--- src/rtl/per2axi_req_channel_buf.sv ---
`default_nettype none
// ============================================================================
// Module   : per2axi_req_channel_buf
// Purpose  : Buffered request channel of the peripheral-to-AXI bridge.
//            Peripheral requests are queued in a DEPTH-entry FIFO and then
//            issued as single-beat AXI4 AR or AW+W transactions. AW and W
//            handshake independently. Write data is steered onto the 32-bit
//            lane selected by the address. In-flight transactions are capped
//            per direction. The response channel is told about every issued
//            read and write.
// Ports    : clk_i / rst_ni          clock, synchronous active-low reset
//            per_slave_*             peripheral request in, grant out
//            axi_axuser_i            per-core AXI user values, packed by core
//            axi_master_aw/ar/w_*    AXI write address, read address and
//                                    write data channels
//            rd_done_i / wr_done_i   a read / write response was retired
//            trans_*_o, wr_issued_o  issued read info, write-issued pulse
// Revision : 1.0 - initial release
// ============================================================================
module per2axi_req_channel_buf #(
  parameter int NB_CORES       = 4,
  parameter int PER_ADDR_WIDTH = 32,
  parameter int PER_ID_WIDTH   = 5,
  parameter int AXI_ADDR_WIDTH = 32,
  parameter int AXI_DATA_WIDTH = 64,
  parameter int AXI_USER_WIDTH = 6,
  parameter int AXI_ID_WIDTH   = 3,
  parameter int DEPTH          = 2,
  parameter int MAX_OUTST      = 4,
  parameter int AXI_STRB_WIDTH = AXI_DATA_WIDTH/8
) (
  input  logic                               clk_i,
  input  logic                               rst_ni,
  input  logic                               per_slave_req_i,
  input  logic [PER_ADDR_WIDTH-1:0]          per_slave_add_i,
  input  logic                               per_slave_we_i,
  input  logic [5:0]                         per_slave_atop_i,
  input  logic [31:0]                        per_slave_wdata_i,
  input  logic [3:0]                         per_slave_be_i,
  input  logic [PER_ID_WIDTH-1:0]            per_slave_id_i,
  output logic                               per_slave_gnt_o,
  input  logic [NB_CORES*AXI_USER_WIDTH-1:0] axi_axuser_i,
  output logic                               axi_master_aw_valid_o,
  output logic [AXI_ADDR_WIDTH-1:0]          axi_master_aw_addr_o,
  output logic [2:0]                         axi_master_aw_size_o,
  output logic [1:0]                         axi_master_aw_burst_o,
  output logic                               axi_master_aw_lock_o,
  output logic [AXI_ID_WIDTH-1:0]            axi_master_aw_id_o,
  output logic [AXI_USER_WIDTH-1:0]          axi_master_aw_user_o,
  output logic [5:0]                         axi_master_aw_atop_o,
  input  logic                               axi_master_aw_ready_i,
  output logic                               axi_master_ar_valid_o,
  output logic [AXI_ADDR_WIDTH-1:0]          axi_master_ar_addr_o,
  output logic [2:0]                         axi_master_ar_size_o,
  output logic [1:0]                         axi_master_ar_burst_o,
  output logic                               axi_master_ar_lock_o,
  output logic [AXI_ID_WIDTH-1:0]            axi_master_ar_id_o,
  output logic [AXI_USER_WIDTH-1:0]          axi_master_ar_user_o,
  input  logic                               axi_master_ar_ready_i,
  output logic                               axi_master_w_valid_o,
  output logic [AXI_DATA_WIDTH-1:0]          axi_master_w_data_o,
  output logic [AXI_STRB_WIDTH-1:0]          axi_master_w_strb_o,
  output logic                               axi_master_w_last_o,
  input  logic                               axi_master_w_ready_i,
  input  logic                               rd_done_i,
  input  logic                               wr_done_i,
  output logic                               trans_req_o,
  output logic [AXI_ID_WIDTH-1:0]            trans_id_o,
  output logic [AXI_ADDR_WIDTH-1:0]          trans_add_o,
  output logic                               wr_issued_o
);

  // Cluster-wide atomic opcode encoding for load-reserved / store-conditional
  localparam logic [5:0] AMO_LR = 6'b100010;
  localparam logic [5:0] AMO_SC = 6'b100011;

  localparam int PTR_W  = (DEPTH > 1) ? $clog2(DEPTH) : 1;
  localparam int FILL_W = $clog2(DEPTH + 1);
  localparam int CNT_W  = $clog2(MAX_OUTST + 1);
  localparam int NLANES = AXI_DATA_WIDTH / 32;
  localparam int LANE_W = (NLANES > 1) ? $clog2(NLANES) : 1;

  // FIFO storage (payload needs no reset; outputs are gated by valid)
  logic [PER_ADDR_WIDTH-1:0] addr_q  [DEPTH];
  logic                      we_q    [DEPTH];
  logic [5:0]                atop_q  [DEPTH];
  logic [31:0]               wdata_q [DEPTH];
  logic [3:0]                be_q    [DEPTH];
  logic [AXI_ID_WIDTH-1:0]   id_q    [DEPTH];
  logic [2:0]                size_q  [DEPTH];

  logic [PTR_W-1:0]  wr_ptr_q, wr_ptr_d, rd_ptr_q, rd_ptr_d;
  logic [FILL_W-1:0] fill_q, fill_d;
  logic              aw_sent_q, aw_sent_d, w_sent_q, w_sent_d;
  logic [CNT_W-1:0]  rd_cnt_q, rd_cnt_d, wr_cnt_q, wr_cnt_d;

  logic                      full, head_valid, head_rd, head_wr;
  logic                      push, pop, wr_pop;
  logic                      ar_valid, aw_valid, w_valid;
  logic                      ar_hs, aw_hs, w_hs, rd_dec, wr_dec;
  logic                      rd_room, wr_room;
  logic [AXI_ID_WIDTH-1:0]   in_id_bin;
  logic [2:0]                in_size;
  logic [PER_ADDR_WIDTH-1:0] h_addr;
  logic                      h_we;
  logic [5:0]                h_atop;
  logic [31:0]               h_wdata;
  logic [3:0]                h_be;
  logic [AXI_ID_WIDTH-1:0]   h_id;
  logic [2:0]                h_size;
  logic [AXI_USER_WIDTH-1:0] h_user;
  logic [LANE_W-1:0]         h_lane;
  logic [AXI_DATA_WIDTH-1:0] h_wdata_lane;
  logic [AXI_STRB_WIDTH-1:0] h_strb_lane;

  // ---------------------------------------------------------------- request
  // Highest set bit wins so that a malformed multi-hot ID is still decoded
  always_comb begin
    in_id_bin = '0;
    for (int i = 0; i < PER_ID_WIDTH; i++) begin
      if (per_slave_id_i[i]) in_id_bin = AXI_ID_WIDTH'(i);
    end
  end

  always_comb begin
    case (per_slave_be_i)
      4'b0001, 4'b0010, 4'b0100, 4'b1000: in_size = 3'd0;
      4'b0011, 4'b0110, 4'b1100:          in_size = 3'd1;
      default:                            in_size = 3'd2;
    endcase
  end

  assign full            = (fill_q == FILL_W'(DEPTH));
  assign head_valid      = (fill_q != '0);
  assign per_slave_gnt_o = ~full;
  assign push            = per_slave_req_i & ~full;

  always_ff @(posedge clk_i) begin
    if (push) begin
      addr_q[wr_ptr_q]  <= per_slave_add_i;
      we_q[wr_ptr_q]    <= per_slave_we_i;
      atop_q[wr_ptr_q]  <= per_slave_atop_i;
      wdata_q[wr_ptr_q] <= per_slave_wdata_i;
      be_q[wr_ptr_q]    <= per_slave_be_i;
      id_q[wr_ptr_q]    <= in_id_bin;
      size_q[wr_ptr_q]  <= in_size;
    end
  end

  // ------------------------------------------------------------------- head
  assign h_addr  = addr_q[rd_ptr_q];
  assign h_we    = we_q[rd_ptr_q];
  assign h_atop  = atop_q[rd_ptr_q];
  assign h_wdata = wdata_q[rd_ptr_q];
  assign h_be    = be_q[rd_ptr_q];
  assign h_id    = id_q[rd_ptr_q];
  assign h_size  = size_q[rd_ptr_q];

  always_comb begin
    h_user = '0;
    for (int c = 0; c < NB_CORES; c++) begin
      if (int'(h_id) == c) h_user = axi_axuser_i[c*AXI_USER_WIDTH +: AXI_USER_WIDTH];
    end
  end

  // Address bits above the 32-bit word select the lane of a wide data bus
  if (NLANES > 1) begin : g_lane_sel
    assign h_lane = h_addr[LANE_W+1:2];
  end else begin : g_lane_single
    assign h_lane = '0;
  end

  assign h_wdata_lane = AXI_DATA_WIDTH'(h_wdata) << {h_lane, 5'b0};
  assign h_strb_lane  = AXI_STRB_WIDTH'(h_be) << {h_lane, 2'b0};

  // --------------------------------------------------------------- channels
  // Counters only grow through this channel's own handshakes, so a valid
  // raised under the limit cannot be withdrawn before its handshake.
  assign rd_room  = (rd_cnt_q < CNT_W'(MAX_OUTST));
  assign wr_room  = (wr_cnt_q < CNT_W'(MAX_OUTST));
  assign head_rd  = head_valid & h_we;
  assign head_wr  = head_valid & ~h_we;
  assign ar_valid = head_rd & rd_room;
  assign aw_valid = head_wr & ~aw_sent_q & wr_room;
  assign w_valid  = head_wr & ~w_sent_q & wr_room;
  assign ar_hs    = ar_valid & axi_master_ar_ready_i;
  assign aw_hs    = aw_valid & axi_master_aw_ready_i;
  assign w_hs     = w_valid & axi_master_w_ready_i;
  assign wr_pop   = head_wr & (aw_sent_q | aw_hs) & (w_sent_q | w_hs);
  assign pop      = ar_hs | wr_pop;

  assign axi_master_ar_valid_o = ar_valid;
  assign axi_master_ar_addr_o  = ar_valid ? AXI_ADDR_WIDTH'(h_addr) : '0;
  assign axi_master_ar_size_o  = ar_valid ? h_size : 3'd0;
  assign axi_master_ar_burst_o = 2'b00;
  assign axi_master_ar_lock_o  = ar_valid & (h_atop == AMO_LR);
  assign axi_master_ar_id_o    = ar_valid ? h_id : '0;
  assign axi_master_ar_user_o  = ar_valid ? h_user : '0;

  assign axi_master_aw_valid_o = aw_valid;
  assign axi_master_aw_addr_o  = aw_valid ? AXI_ADDR_WIDTH'(h_addr) : '0;
  assign axi_master_aw_size_o  = aw_valid ? h_size : 3'd0;
  assign axi_master_aw_burst_o = 2'b00;
  assign axi_master_aw_lock_o  = aw_valid & (h_atop == AMO_SC);
  assign axi_master_aw_id_o    = aw_valid ? h_id : '0;
  assign axi_master_aw_user_o  = aw_valid ? h_user : '0;
  assign axi_master_aw_atop_o  = (aw_valid && h_atop != AMO_SC) ? h_atop : 6'd0;

  assign axi_master_w_valid_o  = w_valid;
  assign axi_master_w_data_o   = w_valid ? h_wdata_lane : '0;
  assign axi_master_w_strb_o   = w_valid ? h_strb_lane : '0;
  assign axi_master_w_last_o   = 1'b1;

  assign trans_req_o = ar_hs;
  assign trans_id_o  = ar_hs ? h_id : '0;
  assign trans_add_o = ar_hs ? AXI_ADDR_WIDTH'(h_addr) : '0;
  assign wr_issued_o = wr_pop;

  // ------------------------------------------------------------- next state
  assign rd_dec = rd_done_i & (rd_cnt_q != '0);
  assign wr_dec = wr_done_i & (wr_cnt_q != '0);

  always_comb begin
    wr_ptr_d = wr_ptr_q;
    rd_ptr_d = rd_ptr_q;
    fill_d   = fill_q;
    rd_cnt_d = rd_cnt_q;
    wr_cnt_d = wr_cnt_q;
    if (push) wr_ptr_d = (wr_ptr_q == PTR_W'(DEPTH - 1)) ? '0 : wr_ptr_q + 1'b1;
    if (pop)  rd_ptr_d = (rd_ptr_q == PTR_W'(DEPTH - 1)) ? '0 : rd_ptr_q + 1'b1;
    case ({push, pop})
      2'b10:   fill_d = fill_q + 1'b1;
      2'b01:   fill_d = fill_q - 1'b1;
      default: fill_d = fill_q;
    endcase
    case ({ar_hs, rd_dec})
      2'b10:   rd_cnt_d = rd_cnt_q + 1'b1;
      2'b01:   rd_cnt_d = rd_cnt_q - 1'b1;
      default: rd_cnt_d = rd_cnt_q;
    endcase
    case ({wr_pop, wr_dec})
      2'b10:   wr_cnt_d = wr_cnt_q + 1'b1;
      2'b01:   wr_cnt_d = wr_cnt_q - 1'b1;
      default: wr_cnt_d = wr_cnt_q;
    endcase
    // Sent flags remember a finished half of a write until the other half
    aw_sent_d = wr_pop ? 1'b0 : (aw_sent_q | aw_hs);
    w_sent_d  = wr_pop ? 1'b0 : (w_sent_q | w_hs);
  end

  always_ff @(posedge clk_i) begin
    if (!rst_ni) begin
      wr_ptr_q  <= '0;
      rd_ptr_q  <= '0;
      fill_q    <= '0;
      aw_sent_q <= 1'b0;
      w_sent_q  <= 1'b0;
      rd_cnt_q  <= '0;
      wr_cnt_q  <= '0;
    end else begin
      wr_ptr_q  <= wr_ptr_d;
      rd_ptr_q  <= rd_ptr_d;
      fill_q    <= fill_d;
      aw_sent_q <= aw_sent_d;
      w_sent_q  <= w_sent_d;
      rd_cnt_q  <= rd_cnt_d;
      wr_cnt_q  <= wr_cnt_d;
    end
  end

endmodule
`default_nettype wire

--- config.mk ---
export PLATFORM = ihp-sg13g2
export DESIGN_NAME = per2axi_req_channel_buf
export DESIGN_NICKNAME = d
export VERILOG_FILES = /design/src/rtl/per2axi_req_channel_buf.sv
export SDC_FILE = /design/constraint.sdc
export NUM_CORES = 1
export LEC_CHECK = 0
export ABC_CLOCK_PERIOD_IN_PS = 2200
export BUFFER_PORTS_ARGS = -buffer_cell sg13g2_buf_2
export CORE_MARGIN = 20
export CORE_UTILIZATION = 30
export CTS_CLUSTER_SIZE = 8
export DETAILED_ROUTE_END_ITERATION = 10
export SLEW_MARGIN = 20
export SYNTH_ARGS = -nofsm -noshare
export SYNTH_HDL_FRONTEND = slang
export SYNTH_SLANG_ARGS = --single-unit
export TNS_END_PERCENT = 1
--- constraint.sdc ---
create_clock -name clk_i -period 2.2 [get_ports clk_i]
set_clock_uncertainty 0.1 [all_clocks]
set_input_delay 0.44 -clock clk_i [delete_from_list [all_inputs] [get_ports clk_i]]
set_output_delay 0.44 -clock clk_i [all_outputs]
set_load 0.02 [all_outputs]
==> results by group, run 1 <==
Logic synthesis
  • Synth area leader: dfrbpq_1
  • Synth area leaders: dfrbpq_1 (50%), mux2_1 (24%), and2_1 (6.2%)
  • Yosys warns: 1
  • Largest family of logic cells by synthesized area: multiplexers
  • Mux cell area share after synthesis: between 20% and 30%
  • Yosys reg bits: around 170
  • XOR/XNOR Fraction of Synth Area: less than 1%
  • Sequential share of the synthesized area: 49.7%
  • Post-Synthesis Cells: 816
  • Cell variety after synth: 41
  • Synth Flop Type: dfrbpq_1
  • Simple-gate share of the synthesized area: 15.5%
  • Syn_area_per_cell: 20.9 µm²
  • Top cell type's share of synthesized area: 49.7%
  • Compound-gate portion of the synthesized area: 2.32%
  • Mapped Area: 17,100 µm²

Timing
  • Setup violators final: 0
  • Min cycle time layout: slightly above 2 ns
  • Highest clock rate: 0.483 GHz
  • Tcrit/Tclk final: 94.1%
  • Worst hold margin: 0.164 ns
  • Final Max Tran Viols: 0
  • Slew @ Worst Pin: 0.335 ns
  • Max-fanout violation count: 1
  • Final Hold Fails: 0
  • Unrepaired setup endpoints after global routing: true
  • Slew margin rel.: 86.6%

Routing
  • Total Wirelength: 40,900 µm
  • Starting DRT DRC Count: 243
  • Drt drc: 0
  • Antenna Nets Post-Route: 0
  • Detailed-route wire length per cell: 29.3 µm
  • Drt first pass iters: 4
  • Vias: around 7,000
  • Vias per inst: between 5 and 6

Setup path
  • Reg-to-reg endpoint: wdata_q[0][2]$_DFFE_PP_
  • Required time worst endpoint: 1.66 ns
  • R2R Path Start: fill_q[0]$_SDFFE_PN0P_
  • Crit end category: primary output
  • Register-to-register setup slack: 0.71 ns
  • Kind of critical path: flip-flop to primary output
  • Startpoint Class: flip-flop
  • Crit path DAT: 1.53 ns
  • Max Fanout on Critical Path: 8
  • R2r worst-path depth: 7

Pwr
  • Static leakage: 2220 nW
  • Worst vdd ir: ~8.1 mV
  • PD cells: between 600 and 700 nW/µm²
  • Total power draw: around 14 mW

Job
  • Maxcap violations: 0

Placed design
  • Dpl hpwl: 33,000 µm
  • Number of port buffers: 317
  • Placed Instances: 1,330
  • Gpl congestion: 0.551

Global routing
  • All-Layer GR Usage: 6.72%
  • Largest net degree at the start of global routing: 17
  • Vias in the first global route: approximately 7,600
  • Global route overflow: 0
  • First-pass GRT wire length: 58,700 µm
  • Initial antenna violation count: 0

Die
  • Core area: ~56,000 µm²
  • Chip Width: 278 µm
  • Chip height: 278 µm
  • Total I/O pin count: 326
  • Tap Count: 0
  • Initial Util: 30.6%
  • Row cnt: 62
  • Die ar.: 77,500 µm²

Layout
  • Final Net Count: around 1,500
  • Share of post-route cells with drive strength above 1: 33.2%
  • P&R area growth vs syn: 33.6%
  • Final Non-Filler Cells: 1,399
  • Final Util: 40.8%
  • ANT cells: 0

Clocking
  • CTS root buffer: buf_8
  • Hold-fix buffers, CTS: 0
  • Total CTS buffers: 49
  • Clock buffer depth: 3
  • CTS tree: built
  • Clock sink total: 173
  • CTS clk-pin slew, worst paths: 0.03 ns
  • Worst-Skew Late Latency: 0.37 ns
  • H-tree level count: 5

Min path
  • Min-Delay Startpoint: rst_ni
  • Hold depth: 2
  • Worst hold endpoint: wr_cnt_q[0]$_SDFFE_PN0P_
  • Hold/Removal Path Class: input pin to flip-flop

Outcome
  • Outcome: finished with violations
  • Failing checks: max-fanout violations
==> cell usage after synthesis, types with 2 or more instances <==
library cell    n
mux2_1        223
dfrbpq_1      173
and2_1        116
nor2b_1        54
nor2_1         32
nor2b_2        30
buf_1          28
nand2_1        18
a21oi_1        17
buf_2          16
o21ai_1        16
inv_1          11
buf_8           9
buf_16          8
buf_4           7
mux4_1          6
nand2b_1        4
nor3_1          4
nor4_1          4
or2_1           4
xnor2_1         4
a221oi_1        3
nand2_2         3
a21oi_2         2
and4_1          2
inv_2           2
mux2_2          2
nand3_1         2
nor2_2          2
nor4_2          2
xor2_1          2
==> through the flow <==
stage | setup slack [ns] | setup TNS, ns | area, µm²
2_1_floorplan | 0.553 | 0 | 18300
3_3_place_gp | 0.199 | 0 | 20900
3_5_place_dp | 0.202 | 0 | 20900
4_1_cts | 0.00206 | 0 | 22600
5_1_grt | -0.0258 | -0.252 | 22800
6_report | 0.129 | 0 | 22800
==> state kept, by name, indices dropped and copies added, names as in the netlist, 3 cells and up, named ones only <==
name	count
addr_q	64
rd_cnt_q	3
wdata_q	64
size_q	4
id_q	6
be_q	8
wr_cnt_q	3
atop_q	12
==> worst max-delay path by stage <==
stage | endpoint | slack [ns] | depth (start not counted)
after floorplan | axi_master_w_data_o[33] | 0.55 | 9
after global placement | trans_add_o[14] | 0.20 | 7
after detailed placement | axi_master_w_data_o[21] | 0.20 | 7
after CTS | axi_master_w_strb_o[5] | 0.002 | 9
after global routing | axi_master_w_data_o[21] | -0.03 | 8
final | axi_master_aw_user_o[4] | 0.13 | 7
==> metal layers <==
layer | wire length, µm | GRT usage (%) | vias up
Metal2 | 23300 | 16.9 | 3137
Metal5 | 0 | 0 | -
Metal3 | 17500 | 10.6 | 22
Metal1 | - | - | 3852
Metal4 | 154 | 0 | 0
==> power breakdown <==
group	switching, mW	total, mW	internal, mW
combinational	2.20	4.70	2.51
clock	1.07	3.25	2.17
sequential	0.386	6.19	5.80
==> cell families (layout without fill, tap and decap cells) <==
logic type,after synthesis,count (layout)
other,2,180
AOI/OAI and AO/OA,40,40
muxes,231,231
and+or+nand+nor,282,282
buffers and inverters,82,487
xor gates and xnor gates,6,6
DFF,173,173
==> repair_timing <==
action	4_1_cts	5_1_grt
gates resized for setup	15	32
pin swaps	2	3
setup endpoints to repair	158	157
setup buffers	5	2
==> worst max-delay path, stage by stage, from the launching register on <==
cell      delay [ns]
dfrbpq_2        0.19
buf_4           0.13
mux2_2          0.27
buf_4           0.13
mux4_1          0.20
nand2_1         0.07
nor2_1          0.07
buf_2           0.11
==> final cells by class <==
class | count | area, µm²
Clock buffer | 49 | 1500
Clock inverter | 13 | 70.8
Fill cell | 3438 | 33000
Inverter | 14 | 96.2
Multi-Input combinational cell | 559 | 7450
Sequential cell | 173 | 8480
Tie cell | 180 | 1310
Timing Repair Buffer | 411 | 3880
==> cells in the final DEF (no fill, tap or decap), types with 18 or more instances in the layout <==
| master | Yosys | final |
|---|---|---|
| buf_1 | 28 | 45 |
| buf_8 | 9 | 44 |
| inv_1 | 11 | 24 |
| mux2_1 | 223 | 220 |
| nor2_1 | 32 | 32 |
| nor2b_1 | 54 | 54 |
| and2_1 | 116 | 116 |
| dfrbpq_1 | 173 | 172 |
| tiehi | 1 | 174 |
| buf_2 | 16 | 342 |
| nor2b_2 | 30 | 30 |
| nand2_1 | 18 | 18 |
Power figures use the tool's default switching activity.
==> inputs of run 2 (changes only) <==
--- a/config.mk
+++ b/config.mk
@@ -7,8 +7,8 @@
 export LEC_CHECK = 0
 export ABC_CLOCK_PERIOD_IN_PS = 2200
 export BUFFER_PORTS_ARGS = -buffer_cell sg13g2_buf_2
-export CORE_MARGIN = 20
 export CORE_UTILIZATION = 30
+export CTS_CLUSTER_DIAMETER = 100
 export CTS_CLUSTER_SIZE = 8
 export DETAILED_ROUTE_END_ITERATION = 10
 export SLEW_MARGIN = 20
==> run 2 against run 1 <==
Sequential share of layout area increased by 0.099 points. Combinational power is 1% lower. Cell count up 0.36%. Via count increased by 1.2%. First-iteration DRC count decreased by 14%. The flow still finishes with violations (max-fanout violations). Utilization is 0.12 points lower. Non-clock buffer count is 5 higher. Die area shrank 3.6%. Final area down 0.29%. Power fell by 0.64%. Critical path type unchanged.
==> results by group, run 2 (synthesized netlist as in run 1, its figures left out) <==
Die
  • Chip Width: 273 µm
  • Die ar.: 74,800 µm²
  • Chip height: 273 µm
  • Tap Count: 0
  • Initial Util: 30.6%
  • Total I/O pin count: ~330
  • Row cnt: 62
  • Core area: 55,800 µm²

Layout
  • Final Net Count: 1,505
  • P&R area growth vs syn: 33.2%
  • Top Registers: addr_q x64, wdata_q x64, atop_q x12
  • Final Non-Filler Cells: approximately 1,400
  • Fill cell count: between 3,000 and 4,000
  • Most common cell after layout, fill and taps aside: buf_2
  • ANT cells: 0
  • Share of post-route cells with drive strength above 1: 32.3%
  • Final instance area: 22,700 µm²
  • Most frequent cells in the layout: buf_2 (340), mux2_1 (221), tiehi (174)

Timing
  • Worst hold margin: between 0.15 and 0.2 ns
  • Unrepaired setup endpoints after global routing: true
  • Min cycle time layout: 2.08 ns
  • Slew margin rel.: 86.9%
  • Tcrit/Tclk final: around 95%
  • Post-Route Setup TNS: 0 ns
  • Final Hold Fails: 0
  • Setup violators final: 0
  • Max-fanout violation count: 1
  • Final Max Tran Viols: 0
  • Highest clock rate: 0.480 GHz
  • Slew @ Worst Pin: 0.329 ns

Routing
  • Vias per inst: 5.05
  • Starting DRT DRC Count: 209
  • Drt drc: 0
  • Total Wirelength: 39,500 µm
  • Vias: 7,093
  • Antenna Nets Post-Route: 0
  • Detailed-route wire length per cell: ~28 µm
  • Drt first pass iters: 4

Global routing
  • Largest net degree at the start of global routing: 17
  • GRT busiest layer: Metal2
  • Metal2 Usage GRT: 16.7%
  • Initial antenna violation count: 0
  • Metal3 usage: a little over a tenth
  • Vias in the first global route: 7,815
  • Metal4 usage: 0%
  • All-Layer GR Usage: 6.77%
  • Global route overflow: 0
  • First-pass GRT wire length: roughly 58,000 µm

Pwr
  • Worst vdd ir: 9.32 mV
  • PD cells: 618 nW/µm²
  • Static leakage: 2220 nW

Placed design
  • Placed Instances: approximately 1,300
  • Number of port buffers: 317
  • Dpl hpwl: between 30,000 and 40,000 µm
  • Gpl congestion: 0.544
  • DP Area: 20,900 µm²

Setup path
  • Max Fanout on Critical Path: 8
  • Crit end category: primary output
  • Max stage delay on crit path: 0.21 ns
  • Slowest-stage cell, CP: mux2_2
  • Startpoint Class: flip-flop
  • Critical-path cell list: mux2_2 -> nor3_2 -> nand2b_2 -> buf_4 -> inv_8 -> buf_8 -> o21ai_1 -> nor2_1 -> buf_2
  • Kind of critical path: flip-flop to primary output
  • Crit path DAT: 1.54 ns
  • Required time worst endpoint: around 1.7 ns

Min path
  • Hold/Removal Path Class: input pin to flip-flop

Clocking
  • Clock buffer depth: 3
  • Worst-Skew Late Latency: 0.37 ns
  • CTS root buffer: buf_8
  • Hold-fix buffers, CTS: 0
  • Total CTS buffers: 49
  • CTS clk-pin slew, worst paths: approximately 0.03 ns
  • H-tree level count: 5
  • Clock sink total: 173
  • CTS tree: built

Outcome
  • Failing checks: max-fanout violations
  • Outcome: finished with violations

Job
  • Maxcap violations: 0
-- run 2: cell count changes in the layout (fill, tap and decap cells not counted) --
cell,delta
dfrbpq_1,+1
mux2_2,-1
mux2_1,+1
dfrbpq_2,-1
buf_1,+15
buf_8,-4
buf_2,-2
buf_4,-4
-- run 2: worst max-delay path, delay by kind of cell (launching register included) --
kind	cells	cell delay, ns
buffers and inverters	4	0.35
AND/OR/NAND/NOR	3	0.34
multiplexers	1	0.21
flip-flops	1	0.19
AO/OA/AOI/OAI	1	0.09
-- run 2: layout make-up --
class,count,area [µm²],area share (%)
inverters,14,96.2,0.423
tie cells,180,1310,5.75
multi-input cells,559,7450,32.8
clock buffers,49,1500,6.62
repair buffers,416,3820,16.8
clock inverters,13,70.8,0.311
flip-flops and latches,173,8480,37.3
-- run 2: worst paths after layout --
kind                     startpoint                 endpoint  slack (ns)  cells past startpoint
max                       flip-flop  axi_master_aw_atop_o[5]        0.12                      9
min           axi_master_aw_ready_i     aw_sent_q$_SDFF_PP0_        0.16                      3
max reg2reg  fill_q[0]$_SDFFE_PN0P_   atop_q[0][4]$_DFFE_PP_        0.69                      6
min reg2reg    be_q[1][2]$_DFFE_PP_     be_q[1][2]$_DFFE_PP_        0.19                      2
-- run 2: timing repair --
item,4_1_cts,5_1_grt
gates resized for setup,18,13
pin swaps,2,5
endpoints found under the hold margin,0,0
setup endpoints to repair,172,162
setup buffers,5,4
-- run 2: routing by layer --
| layer | up-vias | wire, µm | part of all wire [%] |
|---|---|---|---|
| Metal3 | 29 | 17100 | 43 |
| Metal5 | - | 0 | 0 |
| Metal1 | 3869 | - | - |
| Metal4 | 0 | 277 | 0.70 |
| Metal2 | 3195 | 22100 | 56 |
-- run 2: power breakdown --
group          switching [mW]  total, mW  internal, mW
registers               0.387       6.19          5.80
logic                    2.17       4.63          2.46
clock network            1.05       3.23          2.17
total                    3.61       14.0          10.4
-- run 2: through the flow --
stage	total power, mW	utilization [%]	setup slack [ns]
global route	14.8	40.7	-0.0254
detailed placement	10.8	37.5	0.197
global placement	10.7	37.5	0.227
CTS	14.1	40.5	-0.0207
floorplan	9.54	-	0.553
finish	14.0	40.7	0.116
